This design was run with modified .lib files in place of the original ASAP7 PDK's. Gate delays, capacitances and power were changed (see the excerpt below), so these are not the results of the original ASAP7. The PDK's .lef, .gds and wire RC files are unchanged.

==> config.mk <==
export PLATFORM = asap7
export DESIGN_NAME = scan_datapath
export DESIGN_NICKNAME = d
export VERILOG_FILES = /design/src/rtl/scan_pkg.sv /design/src/rtl/scan_ram.sv /design/src/rtl/scan_datapath.sv
export SDC_FILE = /design/constraint.sdc
export NUM_CORES = 1
export LEC_CHECK = 0
export ABC_AREA = 0
export BUFFER_PORTS_ARGS = -buffer_cell BUFx2_ASAP7_75t_R
export CAP_MARGIN = 40
export CORE_MARGIN = 1.5
export CORE_UTILIZATION = 44
export CORNER = TC
export CTS_BUF_LIST = BUFx16f_ASAP7_75t_R
export DETAILED_ROUTE_END_ITERATION = 7
export GPL_TIMING_DRIVEN = 0
export REMOVE_ABC_BUFFERS = 1
export SLEW_MARGIN = 20
export SYNTH_ARGS = -nofsm -noshare
export SYNTH_HDL_FRONTEND = slang
export SYNTH_HIERARCHICAL = 1
export SYNTH_MINIMUM_KEEP_SIZE = 0
export SYNTH_SLANG_ARGS = --single-unit
export TC_NLDM_LIB_FILES = /design/modified/asap7sc7p5t_AO_RVT_TT_nldm_211120.lib /design/modified/asap7sc7p5t_INVBUF_RVT_TT_nldm_220122.lib /design/modified/asap7sc7p5t_OA_RVT_TT_nldm_211120.lib /design/modified/asap7sc7p5t_SIMPLE_RVT_TT_nldm_211120.lib /design/modified/asap7sc7p5t_SEQ_RVT_TT_nldm_220123.lib
==> constraint.sdc <==
# times in ps, capacitances in fF
create_clock -name clk -period 850 [get_ports clk]
set_clock_uncertainty 5 [all_clocks]
set_input_delay 127.5 -clock clk [delete_from_list [all_inputs] [get_ports clk]]
set_output_delay 127.5 -clock clk [all_outputs]
set_load 3 [all_outputs]
==> src/rtl/scan_pkg.sv <==
`default_nettype none
// ============================================================================
// scan_pkg : shared sizing constants and scan control-bundle bit ordering
// Revision : 1.0
// ============================================================================
package scan_pkg;

    localparam int DW_DEF = 8;
    localparam int AW_DEF = 4;
    localparam int DEPTH  = 2 ** AW_DEF;

    // Control bundle order shared with the scan FSM: {clr, we, up3, up2, up}
    localparam int CTL_W   = 5;
    localparam int CTL_UP  = 0;
    localparam int CTL_UP2 = 1;
    localparam int CTL_UP3 = 2;
    localparam int CTL_WE  = 3;
    localparam int CTL_CLR = 4;

    function automatic logic [CTL_W-1:0] pack_ctl(
        input logic clr_v,
        input logic we_v,
        input logic up3_v,
        input logic up2_v,
        input logic up_v
    );
        logic [CTL_W-1:0] ctl;
        ctl          = '0;
        ctl[CTL_CLR] = clr_v;
        ctl[CTL_WE]  = we_v;
        ctl[CTL_UP3] = up3_v;
        ctl[CTL_UP2] = up2_v;
        ctl[CTL_UP]  = up_v;
        return ctl;
    endfunction

endpackage
`default_nettype wire

==> src/rtl/scan_ram.sv <==
`default_nettype none
// ============================================================================
// scan_ram : 2**AW x DW register array, sync write, async read, reset to zero
// Revision : 1.0
// ============================================================================
module scan_ram
    import scan_pkg::*;
#(
    parameter int DW = DW_DEF,
    parameter int AW = AW_DEF
) (
    input  logic          clk,
    input  logic          rst_n,
    input  logic          we,
    input  logic [AW-1:0] waddr,
    input  logic [DW-1:0] wdata,
    input  logic [AW-1:0] raddr,
    output logic [DW-1:0] rdata
);

    localparam int N_WORDS = 2 ** AW;

    logic [DW-1:0] mem_q [N_WORDS];

    always_ff @(posedge clk or negedge rst_n) begin
        if (!rst_n) begin
            for (int i = 0; i < N_WORDS; i++) begin
                mem_q[i] <= '0;
            end
        end else if (we) begin
            mem_q[waddr] <= wdata;
        end
    end

    assign rdata = mem_q[raddr];

endmodule
`default_nettype wire

==> src/rtl/scan_datapath.sv <==
`default_nettype none
// ============================================================================
// scan_datapath : threshold scan/compaction datapath driven by the scan FSM
// Revision      : 1.0
// ============================================================================
module scan_datapath
    import scan_pkg::*;
#(
    parameter int DW = DW_DEF,
    parameter int AW = AW_DEF
) (
    input  logic          clk,
    input  logic          rst_n,
    input  logic          clr,
    input  logic          up,
    input  logic          up2,
    input  logic          up3,
    input  logic          we,
    input  logic          ld_en,
    input  logic [AW-1:0] ld_addr,
    input  logic [DW-1:0] ld_data,
    input  logic [DW-1:0] thresh,
    input  logic [AW-1:0] rd_addr,
    output logic [DW-1:0] rd_data,
    output logic [AW:0]   hit_cnt,
    output logic          GT,
    output logic          RCO
);

    localparam logic [AW:0]   HIT_MAX  = {1'b1, {AW{1'b0}}};
    localparam logic [AW-1:0] ADDR_TOP = {AW{1'b1}};

    logic [CTL_W-1:0] w_ctl;
    logic [DW-1:0]    w_src_rdata;
    logic             w_dst_we;

    logic [AW-1:0] src_addr_q, src_addr_d;
    logic [AW-1:0] dst_addr_q, dst_addr_d;
    logic [AW:0]   hit_cnt_q,  hit_cnt_d;

    assign w_ctl    = pack_ctl(clr, we, up3, up2, up);
    // clr masks the destination write so memory contents survive a clear
    assign w_dst_we = w_ctl[CTL_WE] & ~w_ctl[CTL_CLR];

    scan_ram #(
        .DW (DW),
        .AW (AW)
    ) u_src_mem (
        .clk   (clk),
        .rst_n (rst_n),
        .we    (ld_en),
        .waddr (ld_addr),
        .wdata (ld_data),
        .raddr (src_addr_q),
        .rdata (w_src_rdata)
    );

    scan_ram #(
        .DW (DW),
        .AW (AW)
    ) u_dst_mem (
        .clk   (clk),
        .rst_n (rst_n),
        .we    (w_dst_we),
        .waddr (dst_addr_q),
        .wdata (w_src_rdata),
        .raddr (rd_addr),
        .rdata (rd_data)
    );

    always_comb begin
        src_addr_d = src_addr_q;
        dst_addr_d = dst_addr_q;
        hit_cnt_d  = hit_cnt_q;
        if (w_ctl[CTL_CLR]) begin
            src_addr_d = '0;
            dst_addr_d = '0;
            hit_cnt_d  = '0;
        end else begin
            if (w_ctl[CTL_UP]) begin
                src_addr_d = src_addr_q + 1'b1;
            end
            if (w_ctl[CTL_UP2]) begin
                dst_addr_d = dst_addr_q + 1'b1;
            end
            // up3 alone is the FSM's idle level; only a real copy counts
            if (w_ctl[CTL_WE] && w_ctl[CTL_UP3] && (hit_cnt_q != HIT_MAX)) begin
                hit_cnt_d = hit_cnt_q + 1'b1;
            end
        end
    end

    always_ff @(posedge clk or negedge rst_n) begin
        if (!rst_n) begin
            src_addr_q <= '0;
            dst_addr_q <= '0;
            hit_cnt_q  <= '0;
        end else begin
            src_addr_q <= src_addr_d;
            dst_addr_q <= dst_addr_d;
            hit_cnt_q  <= hit_cnt_d;
        end
    end

    assign hit_cnt = hit_cnt_q;
    assign GT      = (w_src_rdata > thresh);
    assign RCO     = (src_addr_q == ADDR_TOP);

endmodule
`default_nettype wire
==> asap7_excerpts/config.mk <==
# Excerpt of asap7/config.mk
# A value set with ?= is a default, which the design's own settings replace.
export DONT_USE_CELLS          = *x1p*_ASAP7* *xp*_ASAP7*
export DONT_USE_CELLS          += SDF* ICG*
export IO_PLACER_H             ?= M4
export IO_PLACER_V             ?= M5
export MIN_ROUTING_LAYER       ?= M2
export MIN_CLK_ROUTING_LAYER   ?= M4
export MAX_ROUTING_LAYER       ?= M7
==> asap7_excerpts/tech.lef <==
# Excerpt of asap7/lef/asap7_tech_1x_201209.lef
LAYER M1
  TYPE ROUTING ;
  DIRECTION VERTICAL ;
  PITCH 0.036 ;
  WIDTH 0.018 ;
END M1
LAYER M2
  TYPE ROUTING ;
  DIRECTION HORIZONTAL ;
  WIDTH 0.018 ;
  PITCH 0.045 0.036 ;
END M2
LAYER M3
  TYPE ROUTING ;
  DIRECTION VERTICAL ;
  PITCH 0.036 ;
  WIDTH 0.018 ;
END M3
LAYER M4
  TYPE ROUTING ;
  DIRECTION HORIZONTAL ;
  PITCH 0.048 ;
  WIDTH 0.024 ;
END M4
LAYER M5
  TYPE ROUTING ;
  DIRECTION VERTICAL ;
  PITCH 0.048 ;
  WIDTH 0.024 ;
END M5
LAYER M6
  TYPE ROUTING ;
  DIRECTION HORIZONTAL ;
  PITCH 0.064 ;
  WIDTH 0.032 ;
END M6
LAYER M7
  TYPE ROUTING ;
  DIRECTION VERTICAL ;
  PITCH 0.064 ;
  WIDTH 0.032 ;
  TYPE ROUTING ;
  DIRECTION VERTICAL ;
END M7
# Excerpt of asap7/lef/asap7sc7p5t_28_R_1x_220121a.lef
SITE asap7sc7p5t
  CLASS CORE ;
  SIZE 0.054 BY 0.270 ;
END asap7sc7p5t
==> asap7_excerpts/setRC.tcl <==
# Excerpt of asap7/setRC.tcl
# Resistance in kohm and capacitance in fF, per um of wire. Final timing uses extracted values instead.
set_layer_rc -layer M2 -resistance 4.62311E-02 -capacitance 1.84542E-01
set_layer_rc -layer M3 -resistance 3.63251E-02 -capacitance 1.53955E-01
set_layer_rc -layer M4 -resistance 2.03083E-02 -capacitance 1.89434E-01
set_layer_rc -layer M5 -resistance 1.93005E-02 -capacitance 1.71593E-01
set_layer_rc -layer M6 -resistance 1.18619E-02 -capacitance 1.76146E-01
set_layer_rc -layer M7 -resistance 1.25311E-02 -capacitance 1.47030E-01
set_wire_rc -signal -resistance 3.23151E-02 -capacitance 1.73323E-01
set_wire_rc -clock -resistance 5.13971E-02 -capacitance 1.44549E-01
==> asap7_excerpts/modified/cells.lib <==
/* modified .lib (not the original values) */
/* Excerpt of the modified library that the flow read. It holds, for a selection of cell families,
   the type with the most instances after synthesis of run 1. Some cells of the worst setup path
   after layout of run 1 are included. Some of that path's arcs have their delay table, with only
   the index points near the path's slews and loads. Of an arc's conditions, only those that set its
   delay on the path are kept. The other tables are samples, cut to their first index points. All
   files have the units and conditions of the first. Other cells, attributes and tables are omitted.
   */
/* /design/modified/asap7sc7p5t_AO_RVT_TT_nldm_211120.lib (modified) */
library (asap7sc7p5t_AO_RVT_TT_nldm_211120) {
  delay_model : table_lookup;
  capacitive_load_unit (1,ff);
  leakage_power_unit : "1pW";
  time_unit : "1ps";
  voltage_unit : "1V";
  nom_voltage : 0.7;
  lu_table_template (delay_template_7x7_x1) {
    variable_1 : input_net_transition;
    variable_2 : total_output_net_capacitance;
  }
  cell (AO21x1_ASAP7_75t_R) {
    area : 0.08748;
    leakage_power () {
      value : 121.333;
    }
    pin (Y) {
      direction : output;
      function : "(A1 * A2) + (B)";
      max_capacitance : 46.08;
      timing () {
        related_pin : "A2";
        timing_sense : positive_unate;
        timing_type : combinational;
        cell_fall (delay_template_7x7_x1) {
          index_1 ("20, 40");
          index_2 ("0.72, 1.44");
          values ( \
            "22.1717, 25.0329", \
            "26.8623, 29.8463" \
          );
        }
      }
    }
    pin (A1) {
      direction : input;
      capacitance : 0.472621;
    }
    pin (A2) {
      direction : input;
      capacitance : 0.484517;
    }
    pin (B) {
      direction : input;
      capacitance : 0.485126;
    }
  }
}
/* /design/modified/asap7sc7p5t_INVBUF_RVT_TT_nldm_220122.lib (modified) */
library (asap7sc7p5t_INVBUF_RVT_TT_nldm_211120) {
  lu_table_template (delay_template_7x7_x1) {
    variable_1 : input_net_transition;
    variable_2 : total_output_net_capacitance;
  }
  cell (BUFx2_ASAP7_75t_R) {
    area : 0.0729;
    leakage_power () {
      value : 121.419;
    }
    pin (Y) {
      direction : output;
      function : "A";
      max_capacitance : 92.16;
    }
    pin (A) {
      direction : input;
      capacitance : 0.662506;
    }
  }
  cell (BUFx6f_ASAP7_75t_R) {
    area : 0.1458;
    pin (Y) {
      direction : output;
      function : "A";
      max_capacitance : 184.32;
      timing () {
        related_pin : "A";
        timing_sense : positive_unate;
        timing_type : combinational;
        cell_rise (delay_template_7x7_x1) {
          index_1 ("10, 20, 40, 80, 160");
          index_2 ("5.76, 11.52, 23.04");
          values ( \
            "15.6342, 19.1688, 25.7645", \
            "18.3697, 21.8897, 28.4795", \
            "22.5683, 26.1269, 32.7496", \
            "28.3064, 31.9269, 38.5582", \
            "35.9405, 39.7454, 46.3987" \
          );
        }
      }
    }
    pin (A) {
      direction : input;
      capacitance : 1.49156;
    }
  }
  cell (INVx1_ASAP7_75t_R) {
    area : 0.04374;
    leakage_power () {
      value : 49.624;
    }
    pin (Y) {
      direction : output;
      function : "!A";
      max_capacitance : 46.08;
      timing () {
        related_pin : "A";
        timing_sense : negative_unate;
        timing_type : combinational;
        cell_rise (delay_template_7x7_x1) {
          index_1 ("20, 40");
          index_2 ("5.76, 11.52");
          values ( \
            "26.6151, 45.1343", \
            "32.7688, 51.2607" \
          );
        }
      }
    }
    pin (A) {
      direction : input;
      capacitance : 0.768711;
    }
  }
}
/* /design/modified/asap7sc7p5t_OA_RVT_TT_nldm_211120.lib (modified) */
library (asap7sc7p5t_OA_RVT_TT_nldm_211120) {
  lu_table_template (delay_template_7x7_x1) {
    variable_1 : input_net_transition;
    variable_2 : total_output_net_capacitance;
  }
  power_lut_template (power_template_7x7_x1) {
    variable_1 : input_transition_time;
    variable_2 : total_output_net_capacitance;
  }
  cell (OA211x2_ASAP7_75t_R) {
    area : 0.11664;
    pin (Y) {
      direction : output;
      function : "(A1 * B * C) + (A2 * B * C)";
      max_capacitance : 92.16;
      timing () {
        related_pin : "C";
        timing_sense : positive_unate;
        timing_type : combinational;
        when : "(A1 * A2 * B)";
        cell_fall (delay_template_7x7_x1) {
          index_1 ("40, 80, 160");
          index_2 ("1.44, 2.88");
          values ( \
            "40.8147, 44.1505", \
            "52.5549, 55.945", \
            "70.9292, 74.6981" \
          );
        }
      }
    }
    pin (A1) {
      direction : input;
      capacitance : 0.517378;
    }
    pin (A2) {
      direction : input;
      capacitance : 0.547922;
    }
    pin (B) {
      direction : input;
      capacitance : 0.417441;
    }
    pin (C) {
      direction : input;
      capacitance : 0.428721;
    }
  }
  cell (OA21x2_ASAP7_75t_R) {
    area : 0.10206;
    leakage_power () {
      value : 291.628;
    }
    pin (Y) {
      direction : output;
      function : "(A1 * B) + (A2 * B)";
      max_capacitance : 92.16;
      internal_power () {
        related_pin : "B";
        when : "(!A1 * A2)";
        rise_power (power_template_7x7_x1) {
          index_1 ("5, 10");
          index_2 ("1.44, 2.88, 5.76");
          values ( \
            "0.259164, 0.271688, 0.284395", \
            "0.253639, 0.265786, 0.278817" \
          );
        }
      }
    }
    pin (A1) {
      direction : input;
      capacitance : 0.587965;
    }
    pin (A2) {
      direction : input;
      capacitance : 0.619984;
    }
    pin (B) {
      direction : input;
      capacitance : 0.607013;
    }
  }
}
/* /design/modified/asap7sc7p5t_SIMPLE_RVT_TT_nldm_211120.lib (modified) */
library (asap7sc7p5t_SIMPLE_RVT_TT_nldm_211120) {
  lu_table_template (delay_template_7x7_x1) {
    variable_1 : input_net_transition;
    variable_2 : total_output_net_capacitance;
  }
  power_lut_template (power_template_7x7_x1) {
    variable_1 : input_transition_time;
    variable_2 : total_output_net_capacitance;
  }
  cell (AND2x2_ASAP7_75t_R) {
    area : 0.08748;
    leakage_power () {
      value : 238.16;
    }
    pin (Y) {
      direction : output;
      function : "(A * B)";
      max_capacitance : 92.16;
      timing () {
        related_pin : "A";
        timing_sense : positive_unate;
        timing_type : combinational;
        cell_fall (delay_template_7x7_x1) {
          index_1 ("5, 10, 20");
          index_2 ("11.52, 23.04");
          values ( \
            "37.7601, 56.4614", \
            "39.602, 58.2759", \
            "43.1185, 61.8222" \
          );
        }
      }
    }
    pin (A) {
      direction : input;
      capacitance : 0.536492;
    }
    pin (B) {
      direction : input;
      capacitance : 0.584217;
    }
  }
  cell (MAJx2_ASAP7_75t_R) {
    area : 0.13122;
    leakage_power () {
      value : 214.339;
    }
    pin (Y) {
      direction : output;
      function : "(A * B) + (A * C) + (B * C)";
      max_capacitance : 92.16;
      timing () {
        related_pin : "A";
        timing_sense : positive_unate;
        timing_type : combinational;
        cell_rise (delay_template_7x7_x1) {
          index_1 ("5, 10");
          index_2 ("1.44, 2.88");
          values ( \
            "17.6633, 20.7976", \
            "18.8656, 21.9937" \
          );
        }
      }
    }
    pin (A) {
      direction : input;
      capacitance : 0.555785;
    }
    pin (B) {
      direction : input;
      capacitance : 1.04877;
    }
    pin (C) {
      direction : input;
      capacitance : 0.891879;
    }
  }
  cell (NAND2x1_ASAP7_75t_R) {
    area : 0.08748;
    leakage_power () {
      value : 74.8131;
    }
    pin (Y) {
      direction : output;
      function : "(!A) + (!B)";
      max_capacitance : 46.08;
      timing () {
        related_pin : "A";
        timing_sense : negative_unate;
        timing_type : combinational;
        cell_rise (delay_template_7x7_x1) {
          index_1 ("5, 10");
          index_2 ("0.72, 1.44");
          values ( \
            "8.61299, 11.0733", \
            "10.0368, 12.5778" \
          );
        }
      }
      internal_power () {
        related_pin : "B";
        rise_power (power_template_7x7_x1) {
          index_1 ("5, 10");
          index_2 ("0.72, 1.44, 2.88");
          values ( \
            "0.164811, 0.171367, 0.176677", \
            "0.158327, 0.163464, 0.169405" \
          );
        }
      }
    }
    pin (A) {
      direction : input;
      capacitance : 0.821852;
    }
    pin (B) {
      direction : input;
      capacitance : 0.821975;
    }
  }
  cell (NOR2x1_ASAP7_75t_R) {
    area : 0.08748;
    leakage_power () {
      value : 75.4978;
    }
    pin (Y) {
      direction : output;
      function : "(!A * !B)";
      max_capacitance : 46.08;
      timing () {
        related_pin : "A";
        timing_sense : negative_unate;
        timing_type : combinational;
        cell_rise (delay_template_7x7_x1) {
          index_1 ("5, 10");
          index_2 ("0.72, 1.44, 2.88");
          values ( \
            "8.64141, 11.2537, 16.3999", \
            "10.0414, 12.6743, 17.8473" \
          );
        }
      }
    }
    pin (A) {
      direction : input;
      capacitance : 0.951292;
    }
    pin (B) {
      direction : input;
      capacitance : 0.966321;
    }
  }
  cell (OR4x2_ASAP7_75t_R) {
    area : 0.11664;
    leakage_power () {
      value : 181.609;
    }
    pin (Y) {
      direction : output;
      function : "(A) + (B) + (C) + (D)";
      max_capacitance : 92.16;
      timing () {
        related_pin : "A";
        timing_sense : positive_unate;
        timing_type : combinational;
        cell_rise (delay_template_7x7_x1) {
          index_1 ("5, 10");
          index_2 ("1.44, 2.88, 5.76");
          values ( \
            "12.6939, 15.3681, 20.239", \
            "14.1393, 16.7642, 21.6555" \
          );
        }
      }
    }
    pin (A) {
      direction : input;
      capacitance : 0.540769;
    }
    pin (B) {
      direction : input;
      capacitance : 0.501935;
    }
    pin (C) {
      direction : input;
      capacitance : 0.498975;
    }
    pin (D) {
      direction : input;
      capacitance : 0.514822;
    }
  }
  cell (TIEHIx1_ASAP7_75t_R) {
    area : 0.04374;
    leakage_power () {
      value : 0.84176;
    }
    pin (H) {
      direction : output;
      function : "1";
    }
  }
  cell (XNOR2x2_ASAP7_75t_R) {
    area : 0.16038;
    leakage_power () {
      value : 326.421;
    }
    pin (Y) {
      direction : output;
      function : "(A * B) + (!A * !B)";
      max_capacitance : 92.16;
      timing () {
        related_pin : "B";
        timing_sense : negative_unate;
        timing_type : combinational;
        when : "!A";
        cell_rise (delay_template_7x7_x1) {
          index_1 ("40, 80, 160");
          index_2 ("1.44, 2.88, 5.76");
          values ( \
            "41.4359, 45.0683, 51.6758", \
            "48.9567, 52.5973, 59.1626", \
            "59.1282, 62.7817, 69.4159" \
          );
        }
      }
    }
    pin (A) {
      direction : input;
      capacitance : 1.05047;
    }
    pin (B) {
      direction : input;
      capacitance : 1.01558;
    }
  }
}
/* /design/modified/asap7sc7p5t_SEQ_RVT_TT_nldm_220123.lib (modified) */
library (asap7sc7p5t_SEQ_RVT_TT_nldm_220123) {
  lu_table_template (delay_template_7x7) {
    variable_1 : input_net_transition;
    variable_2 : total_output_net_capacitance;
  }
  power_lut_template (passive_power_template_7x1) {
    variable_1 : input_transition_time;
  }
  cell (DFFASRHQNx1_ASAP7_75t_R) {
    area : 0.37908;
    leakage_power () {
      value : 328.953;
    }
    pin (QN) {
      direction : output;
      function : "IQN";
      max_capacitance : 46.08;
      timing () {
        related_pin : "CLK";
        timing_sense : non_unate;
        timing_type : rising_edge;
        cell_fall (delay_template_7x7) {
          index_1 ("5, 10, 20");
          index_2 ("2.88, 5.76");
          values ( \
            "59.8223, 71.7743", \
            "61.3614, 73.3133", \
            "64.3525, 76.3066" \
          );
        }
      }
    }
    pin (CLK) {
      direction : input;
      capacitance : 0.481415;
      internal_power () {
        when : "(!D * !RESETN * !SETN * !QN)";
        rise_power (passive_power_template_7x1) {
          index_1 ("5, 10, 20");
          values ( \
            "0.403191, 0.398803, 0.391434" \
          );
        }
      }
    }
    pin (D) {
      direction : input;
      capacitance : 0.584146;
    }
    pin (RESETN) {
      direction : input;
      capacitance : 0.769382;
    }
    pin (SETN) {
      direction : input;
      capacitance : 1.12263;
    }
    ff (IQN,IQNN) {
      clear : "!SETN";
      clocked_on : "CLK";
      next_state : "!D";
      preset : "!RESETN";
    }
  }
}
Results with the modified .lib:
* Cells and area after synthesis of run 1, for the excerpt's cell types
Instances and area:
- NAND2x1 | count 330, total area 28.868 um^2
- DFFASRHQNx1 | count 269, total area 101.973 um^2
- OA21x2 | count 195, total area 19.902 um^2
- INVx1 | count 163, total area 7.130 um^2
- OA211x2 | count 129, total area 15.047 um^2
- BUFx2 | count 65, total area 4.738 um^2
- NOR2x1 | count 64, total area 5.599 um^2
- AO21x1 | count 53, total area 4.636 um^2
- AND2x2 | count 23, total area 2.012 um^2
- BUFx6f | count 8, total area 1.166 um^2
- OR4x2 | count 8, total area 0.933 um^2
- XNOR2x2 | count 7, total area 1.123 um^2
- TIEHIx1 | count 3, total area 0.131 um^2
- MAJx2 | count 1, total area 0.131 um^2
- other types (22) | count 165, total area 19.654 um^2
- total | count 1483, total area 213.043 um^2

* Slew, load and delay along the final worst setup path of run 1
Extracted parasitics: loads include the wires, and delays are computed at the effective capacitance, not at the whole load.
Launch: path type reg-to-output, launch clock arrival 58.7 ps
Arcs:
- DFFASRHQNx1 | pins CLK to QN, edge in and out rise to fall, wire delay to the input 0.0 ps, slew at the input 14.1 ps, fanout 4, load 3.46 fF, cell delay 64.7 ps
- INVx1 | pins A to Y, edge in and out fall to rise, wire delay to the input 0.6 ps, slew at the input 38.5 ps, fanout 9, load 7.18 fF, cell delay 35.8 ps
- BUFx6f | pins A to Y, edge in and out rise to rise, wire delay to the input 0.4 ps, slew at the input 58.8 ps, fanout 13, load 10.26 fF, cell delay 26.6 ps
- BUFx6f | pins A to Y, edge in and out rise to rise, wire delay to the input 3.6 ps, slew at the input 21.6 ps, fanout 14, load 10.97 fF, cell delay 19.9 ps
- INVx1 | pins A to Y, edge in and out rise to fall, wire delay to the input 3.8 ps, slew at the input 22.1 ps, fanout 32, load 22.18 fF, cell delay 62.6 ps
- OA211x2 | pins C to Y, edge in and out fall to fall, wire delay to the input 8.8 ps, slew at the input 138.4 ps, fanout 1, load 0.58 fF, cell delay 63.8 ps
- OA33x2 | pins A2 to Y, edge in and out fall to fall, wire delay to the input 0.0 ps, slew at the input 13.5 ps, fanout 1, load 1.30 fF, cell delay 34.3 ps
- AND2x2 | pins A to Y, edge in and out fall to fall, wire delay to the input 0.3 ps, slew at the input 13.4 ps, fanout 19, load 18.23 fF, cell delay 45.2 ps
- XNOR2x2 | pins B to Y, edge in and out fall to rise, wire delay to the input 7.9 ps, slew at the input 77.4 ps, fanout 1, load 0.74 fF, cell delay 46.7 ps
- AND4x1 | pins A to Y, edge in and out rise to rise, wire delay to the input 0.1 ps, slew at the input 13.0 ps, fanout 1, load 0.94 fF, cell delay 29.3 ps
- AOI211x1 | pins C to Y, edge in and out rise to fall, wire delay to the input 0.1 ps, slew at the input 16.2 ps, fanout 1, load 0.59 fF, cell delay 10.0 ps
- AO21x1 | pins A2 to Y, edge in and out fall to fall, wire delay to the input 0.0 ps, slew at the input 21.8 ps, fanout 1, load 0.75 fF, cell delay 22.7 ps
- BUFx2 | pins A to Y, edge in and out fall to fall, wire delay to the input 0.1 ps, slew at the input 9.5 ps, fanout 1, load 3.17 fF, cell delay 19.4 ps
End of the path: data arrival time 565.8 ps, required time 717.5 ps, path slack 151.7 ps

Results with the modified .lib:
==> impl_metrics.tcl, run 1 <==
set metrics [dict create \
    status "complete, no violations" \
    netlist_instances 1483 \
    cts_setup_buffers 0 \
    synthArstFlopShare 1.00 \
    grt_max_degree 92 \
    cp_slowest_cell "DFFASRHQNx1" \
    drc_errors 0 \
    crit_type "register to output pin" \
    crit_required_ps 718 \
    grt.overflow.total 0 \
    netlist_area_um2 213 \
    dp_cells 1840 \
    die_h_um 25.0 \
    yosysWarningCount 34 \
    final_layout_size_suffix_gt1_frac 0.300 \
    hold_violations 0 \
    layoutNonFillerInstCount 1867 \
    ys_seq_area_frac 0.479 \
    cts_inserted_buffers 15 \
    cp_cell_sequence "INVx1 -> BUFx6f -> BUFx6f -> INVx1 -> OA211x2 -> OA33x2 -> AND2x2 -> XNOR2x2 -> AND4x1 -> AOI211x1 -> AO21x1 -> BUFx2" \
    cp-end-kind "output pin" \
    io_buffers 46 \
    first_global_vias 12200 \
    fp-row-count 81 \
    ir_drop_mv 3.49 \
    synth_cell_types 36 \
    core_area_um2 481 \
    cts-resized-gates 0 \
    setup_violations 0 \
    power_frac_comb 0.229 \
    first_pass_iters 4 \
    p_sw_frac 0.230 \
    start_util 0.443 \
    synth.avg_cell_area_um2 0.144 \
    vias 13800 \
    final_core_util 0.479 \
    fin_nets 1729 \
    routed_wl_um 4280 \
    die_w_um 25.0 \
    drt-m2-wl_um 1790 \
    cts_buffer_depth 3 \
    power_switching_uw 302 \
    postCtsHoldBufs 0 \
    syn_to_final_growth_pct 8.13 \
    clk_latency_ps 61 \
    routed-wl-m3_um 2130 \
    crit_path_end "GT" \
    fmax_ghz 1.43 \
    r2r-start "src_addr_q[0]" \
    slowest_delay_ps 65 \
    path_clk_slew_ps 17 \
    final.min_clock_period_ps 698 \
    ant_nets 0 \
    leakage_uw 0.191 \
    p_int_uw 1010 \
    ys_ff_latch 269 \
    dieArea_um2 625 \
    rsz0062_at_grt "no" \
    antennaDiodeCount 0 \
    critPathLaunchType "register" \
    r2r_slack_ps 417 \
    drtIter0Drc 328 \
    drv_cap 0 \
    viasPerCell 7.39 \
    io_pins 47 \
    dp_hpwl_um 2670 \
    post-route-period-util 0.822 \
    worst_pin_slew_ps 179 \
    cts_root_buf "BUFx16f" \
    ys.flop_type "DFFASRHQNx1" \
    critPathMaxFanout 32 \
    slew_viol_final 0 \
    power_frac_seq 0.511 \
    grt_util_all_layers 0.0814 \
    htree_levels 1 \
    r2r-end "u_dst_mem/mem_q[6]" \
    grt_pass1_wl_um 6610 \
    power_frac_clock 0.260 \
    gp_congestion 0.543 \
    wl_m4_um 292 \
    reg2regPathDepth 8 \
    power.density_mw_per_mm2 5710 \
    min_path_type "register to register" \
    finalPower_uw 1320 \
    startpoint "src_addr_q[0]" \
    wl_per_cell_um 2.29 \
    maxSlewHeadroom 0.442 \
    cts_tree "built" \
    cts.sinks 269 \
    cp.arrival_ps 566 \
]
sequential cells by signal, summed over array words and instances (netlist names):
register and count:
dst_addr_q 4, hit_cnt 5, src_addr_q 4, u_dst_mem/mem_q 128, u_src_mem/mem_q 128
metrics by stage:
step	worst slack [ps]	setup TNS, ps	hold slack, ps	instance area [um2]
6_report	152	0	54.5	230
5_1_grt	116	0	55.2	230
4_1_cts	75.4	0	54.7	230
3_5_place_dp	145	0	54.8	224
3_3_place_gp	-2.89	-2.89	55.0	221
2_1_floorplan	127	0	53.8	213
Yosys cell counts (6+ instances only):
library cell,count,area [um2]
OA33x2,32,4.67
OA211x2,129,15.0
AO21x1,53,4.64
INVx1,163,7.13
XNOR2x2,7,1.12
OR5x2,6,0.787
OR5x1,6,0.700
OR4x2,8,0.933
OA21x2,195,19.9
OR3x1,6,0.525
NAND2x1,330,28.9
AND3x1,13,1.14
BUFx3,42,3.67
BUFx12f,8,2.10
AO21x2,16,1.63
AND2x2,23,2.01
NOR2x1,64,5.60
OR2x2,7,0.612
DFFASRHQNx1,269,102
BUFx2,65,4.74
BUFx6f,8,1.17
worst max-delay path: cells and delay by family (launching register included):
| family | cells | cell delay, ps |
|---|---|---|
| xor gates and xnor gates | 1 | 47 |
| DFF | 1 | 65 |
| buffers and inverters | 5 | 164 |
| AOI/OAI and AO/OA | 4 | 131 |
| and+or+nand+nor | 2 | 75 |
routing by layer:
| metal | part of all wire | global-route usage |
|---|---|---|
| M7 | 0 | 0 |
| M6 | 0 | 0 |
| M5 | 0.016 | 0.0109 |
| M4 | 0.068 | 0.0117 |
| M3 | 0.50 | 0.168 |
| M2 | 0.42 | 0.206 |
layout by cell type, fill, tap and decap left out, types with 32 or more instances in the layout:
cell type and n:
OA33x2 32, NOR2x1 64, AO21x1 53, BUFx2 44
OA21x2 195, NAND2x1 330, INVx1 165, DFFASRHQNx1 269
OA211x2 129, TIEHIx1 269
worst min-delay path by stage:
stage | start | end | slack [ps] | depth (start not counted)
global placement | u_src_mem/mem_q[85] | u_src_mem/mem_q[85] | 55 | 2
global route | u_dst_mem/mem_q[114] | u_dst_mem/mem_q[114] | 55 | 2
finish | u_dst_mem/mem_q[114] | u_dst_mem/mem_q[114] | 54 | 2
floorplan | u_dst_mem/mem_q[112] | u_dst_mem/mem_q[112] | 54 | 2
detailed placement | u_src_mem/mem_q[24] | u_src_mem/mem_q[24] | 55 | 2
CTS | u_dst_mem/mem_q[114] | u_dst_mem/mem_q[114] | 55 | 2
logic make-up after synthesis:
logic type,synth area share
buffers and inverters,0.0894
adder cells (fa/ha/maj),0.000616
XOR/XNOR,0.00992
AO/OA/AOI/OAI,0.220
flip-flops,0.479
other,0.000616
AND/OR/NAND/NOR,0.201
power by group through the flow:
stage	Clock (uW)	Sequential, uW	Combinational [uW]
after global routing	355	675	316
after CTS	345	673	301
after global placement	0	689	292
after detailed placement	0	683	300
after floorplan	0	679	250
final	342	672	302
cell type report:
cell class | count | area [um2]
Clock buffer | 15 | 4.81
Clock inverter | 10 | 0.860
Fill cell | 2447 | 250
Inverter | 163 | 7.17
Multi-Input combinational cell | 923 | 91.9
Sequential cell | 269 | 102
Tap cell | 162 | 4.72
Tie cell | 269 | 11.8
Timing Repair Buffer | 56 | 7.16
Note: power is estimated with default switching activity, not from simulation.
==> run 2, diff against run 1 <==
==> constraint.sdc (replaced) <==
# times in ps, capacitances in fF
create_clock -name clk -period 680 [get_ports clk]
set_clock_uncertainty 5 [all_clocks]
set_input_delay 102 -clock clk [delete_from_list [all_inputs] [get_ports clk]]
set_output_delay 102 -clock clk [all_outputs]
set_load 3 [all_outputs]
Results with the modified .lib:
==> impl_metrics.tcl, run 2 (same netlist as run 1, synthesis figures left out) <==
set metrics [dict create \
    status "complete, no violations" \
    post-route-period-util 0.934 \
    final.min_clock_period_ps 635 \
    leakage_uw 0.191 \
    vias 13800 \
    path_buf_inv 3 \
    crit_path_frequent_cell "INVx2" \
    cts_buffer_depth 3 \
    crit_type "register to output pin" \
    grt_util_all_layers 0.0814 \
    min_path_type "register to register" \
    seq_area_um2 102 \
    htree_levels 1 \
    fmax_ghz 1.57 \
    multi_input_area_um2 91.9 \
    maxSlewHeadroom 0.442 \
    ant_nets 0 \
    cp.arrival_ps 528 \
    routed-wl-m3_um 2130 \
    wl_m4_um 288 \
    clk_latency_ps 61 \
    first_pass_iters 4 \
    syn_to_final_growth_pct 8.01 \
    viasPerCell 7.37 \
    slew_viol_final 0 \
    drtIter0Drc 344 \
    cts_inserted_buffers 15 \
    fin_nets 1727 \
    worst_pin_slew_ps 179 \
    cp_slowest_cell "DFFASRHQNx1" \
    routed_wl_um 4280 \
    postCtsHoldBufs 0 \
    cts_tree "built" \
    path_delay_family "buffers and inverters" \
    slowest_delay_ps 70 \
    die_h_um 25.0 \
    core_area_um2 481 \
    grt.overflow.total 0 \
    cts-resized-gates 2 \
    fp-row-count 81 \
    grt_pass1_wl_um 6610 \
    rsz0062_at_grt "no" \
    antennaDiodeCount 0 \
    hold_violations 0 \
    final_cell_area_um2 230 \
    start_util 0.443 \
    critPathLaunchType "register" \
    path_clk_slew_ps 20 \
    drc_errors 0 \
    cts_root_buf "BUFx16f" \
    ir_drop_mv 4.35 \
    drt-m2-wl_um 1790 \
    setup_violations 0 \
    die_w_um 25.0 \
    wl_per_cell_um 2.29 \
    layout_commonest_cell "NAND2x1" \
    first_global_vias 12200 \
    cp_cell_sequence "INVx2 -> INVx2 -> OA211x2 -> OA33x2 -> AND2x2 -> XNOR2x2 -> AND4x1 -> AOI211x1 -> AO21x1 -> BUFx2" \
    layoutNonFillerInstCount 1865 \
    dpl_cell_area_um2 224 \
    cts_setup_buffers 0 \
    critPathMaxFanout 34 \
    cts.sinks 269 \
    drv_cap 0 \
    gp_congestion 0.543 \
    num-fill-cells 2449 \
    dieArea_um2 625 \
    power.density_mw_per_mm2 7140 \
    crit_required_ps 573 \
    layout_common_cells "NAND2x1, DFFASRHQNx1, TIEHIx1, OA21x2, INVx1" \
    grt_max_degree 92 \
    dp_cells 1840 \
    io_buffers 46 \
    cp-end-kind "output pin" \
    final_layout_size_suffix_gt1_frac 0.300 \
    dp_hpwl_um 2670 \
    io_pins 47 \
]
[run 2: changes by cell type in the layout (fill, tap and decap cells not counted)]
cell,change
INVx1,-2
INVx2,+2
BUFx6f,-2
[run 2: report_power, final]
group / total (uW) / switching (uW) / internal [uW]
combinational: 375 / 145 / 230
clock: 427 / 177 / 250
sequential: 840 / 55.2 / 785
[run 2: through the flow]
stage	power [uW]	hold slack [ps]	setup TNS, ps	utilization	worst slack (ps)
after floorplan	1160	53.8	-18.0	-	-18.0
after global placement	1230	55.0	-147	0.459	-147
after detailed placement	1230	54.8	0	0.467	0.445
after CTS	1650	52.0	0	0.479	42.7
after global routing	1680	51.3	0	0.479	11.7
final	1640	54.5	0	0.479	44.9
[run 2: tightest hold or removal path: cells and delay by family, from the launching register on]
kind | cells | cell delay [ps]
AO/OA/AOI/OAI | 1 | 13
AND/OR/NAND/NOR | 1 | 8
flip-flops | 1 | 52
[run 2: routing by layer]
layer  share of wire  track usage
M4             0.067       0.0117
M5             0.016       0.0109
M7                 0            0
M6                 0            0
M2              0.42        0.206
M3              0.50        0.169
[run 2: final cells by class]
cell class / count / share of cell area
clock buffers: 15 / 0.0209
clock inverters: 10 / 0.00374
tie cells: 269 / 0.0511
repair buffers: 54 / 0.0298
flip-flops and latches: 269 / 0.443
multi-input cells: 923 / 0.399
well taps: 162 / 0.0205
inverters: 163 / 0.0313
[run 2: final timing paths]
check                      depth (start not counted)  slack [ps]              endpoint            startpoint
setup / recovery                                  10          45                    GT         src_addr_q[0]
max in group asynchronous                          4         472    u_src_mem/mem_q[9]                 rst_n
setup reg to reg                                   6         285    u_dst_mem/mem_q[6]         src_addr_q[0]
hold / removal                                     2          54  u_dst_mem/mem_q[114]  u_dst_mem/mem_q[114]
min in group asynchronous                          2          55   u_dst_mem/mem_q[23]                 rst_n
hold reg to reg                                    2          54  u_dst_mem/mem_q[114]  u_dst_mem/mem_q[114]
==> run 3, diff against run 2 <==
--- a/config.mk
+++ b/config.mk
@@ -7,11 +7,11 @@
 export LEC_CHECK = 0
 export ABC_AREA = 0
 export BUFFER_PORTS_ARGS = -buffer_cell BUFx2_ASAP7_75t_R
-export CAP_MARGIN = 40
+export CAP_MARGIN = 10
 export CORE_MARGIN = 1.5
 export CORE_UTILIZATION = 44
 export CORNER = TC
-export CTS_BUF_LIST = BUFx16f_ASAP7_75t_R
+export CTS_BUF_LIST = BUFx8_ASAP7_75t_R
 export DETAILED_ROUTE_END_ITERATION = 7
 export GPL_TIMING_DRIVEN = 0
 export REMOVE_ABC_BUFFERS = 1
Results with the modified .lib:
==> impl_metrics.tcl, run 3 (same netlist as run 1, synthesis figures left out) <==
set metrics [dict create \
    status "complete, no violations" \
    antennaDiodeCount 0 \
    grt_pass1_wl_um 6670 \
    drc_errors 0 \
    maxSlewHeadroom 0.413 \
    rsz0062_at_grt "no" \
    hold_violations 0 \
    cp.arrival_ps 526 \
    slew_viol_final 0 \
    min_path_type "input port to async pin" \
    clk_latency_ps 73 \
    seq_area_um2 102 \
    die_h_um 25.0 \
    cts_tree "built" \
    grt_util_all_layers 0.0821 \
    cp_cell_sequence "INVx2 -> INVx3 -> OA211x2 -> OA33x2 -> AND2x2 -> XOR2x2 -> OR4x1 -> AOI211x1 -> AO21x1 -> BUFx2" \
    routed_wl_um 4300 \
    finalPower_uw 1720 \
    r2r-end "u_dst_mem/mem_q[38]" \
    power_frac_comb 0.218 \
    layout_common_cells "NAND2x1, DFFASRHQNx1, TIEHIx1, OA21x2, INVx1" \
    reg2regPathDepth 6 \
    final_layout_size_suffix_gt1_frac 0.309 \
    htree_levels 1 \
    cp-end-kind "output pin" \
    cp_num_cells 10 \
    drtIter0Drc 335 \
    grt_max_degree 92 \
    vias 14000 \
    path_clk_slew_ps 14 \
    leakage_uw 0.192 \
    critPathLaunchType "register" \
    path_buf_inv 3 \
    wl_per_cell_um 2.27 \
    io_buffers 46 \
    io_pins 47 \
    crit_required_ps 573 \
    p_sw_frac 0.219 \
    crit_type "register to output pin" \
    multi_input_area_um2 91.9 \
    viasPerCell 7.38 \
    post-route-period-util 0.931 \
    layout_commonest_cell "NAND2x1" \
    cts_inserted_buffers 29 \
    cts.sinks 269 \
    start_util 0.443 \
    p_int_uw 1340 \
    power_frac_seq 0.489 \
    cp_slowest_cell "DFFASRHQNx1" \
    setup_violations 0 \
    power_frac_clock 0.293 \
    ir_drop_mv 3.71 \
    dieArea_um2 625 \
    fp-row-count 81 \
    fmax_ghz 1.58 \
    core_area_um2 481 \
    r2r-start "src_addr_q[0]" \
    first_global_vias 12300 \
    fin_nets 1741 \
    first_pass_iters 4 \
    r2r_slack_ps 302 \
    postCtsHoldBufs 0 \
    power.density_mw_per_mm2 7410 \
    gp_congestion 0.543 \
    cts_setup_buffers 0 \
    die_w_um 25.0 \
    power_switching_uw 378 \
    syn_to_final_growth_pct 8.99 \
    final.min_clock_period_ps 633 \
    hold_ws_ps 42.4 \
    dp_hpwl_um 2670 \
    grt.overflow.total 0 \
    drv_cap 0 \
    num-fill-cells 2468 \
    path_delay_family "buffers and inverters" \
    worst_pin_slew_ps 188 \
    ant_nets 0 \
    cts_buffer_depth 3 \
    critPathMaxFanout 34 \
    slowest_delay_ps 68 \
    cts-resized-gates 2 \
    cts_root_buf "BUFx8" \
]
[run 3: cell count changes in the layout (fill, tap and decap cells not counted), sizes merged]
cell | previous run | this run
INV | 172 | 174
CKINVDC | 1 | 0
BUF | 69 | 95
[run 3: per-layer routing]
metal,global-route usage,up-vias,wire [um]
M7,0,-,0
M6,0,0,0
M5,0.0134,0,96
M4,0.0132,75,286
M3,0.168,610,2130
M2,0.206,8165,1790
M1,-,5112,-
[run 3: worst max path at each step]
stage                     slack, ps          start  endpoint
after floorplan                 -18  src_addr_q[1]        GT
after global placement         -147  src_addr_q[1]        GT
after detailed placement        0.4  src_addr_q[0]        GT
after CTS                        29  src_addr_q[0]        GT
after global routing             14  src_addr_q[0]        GT
final                            47  src_addr_q[0]        GT
[run 3: through the flow]
stage	TNS, ps	std cells	utilization	cell area (um2)	setup WS [ps]
after floorplan	-18.0	1624	-	213	-18.0
after global placement	-147	1832	0.459	221	-147
after detailed placement	0	1840	0.467	224	0.445
after CTS	0	1892	0.483	232	29.1
after global routing	0	1892	0.483	232	14.1
final	0	1892	0.483	232	47.2
[run 3: layout make-up]
class	count	share of cell area
Timing Repair Buffer	54	0.0296
Sequential cell	269	0.439
Multi-Input combinational cell	923	0.396
Tap cell	162	0.0203
Inverter	163	0.0311
Clock inverter	11	0.00251
Clock buffer	41	0.0309
Tie cell	269	0.0507
[run 3: power by group through the flow]
stage / Sequential (uW) / Combinational [uW] / Clock [uW]
global route: 845 / 393 / 523
detailed placement: 854 / 375 / 0
floorplan: 849 / 312 / 0
finish: 841 / 376 / 503
global placement: 861 / 365 / 0
CTS: 841 / 376 / 508
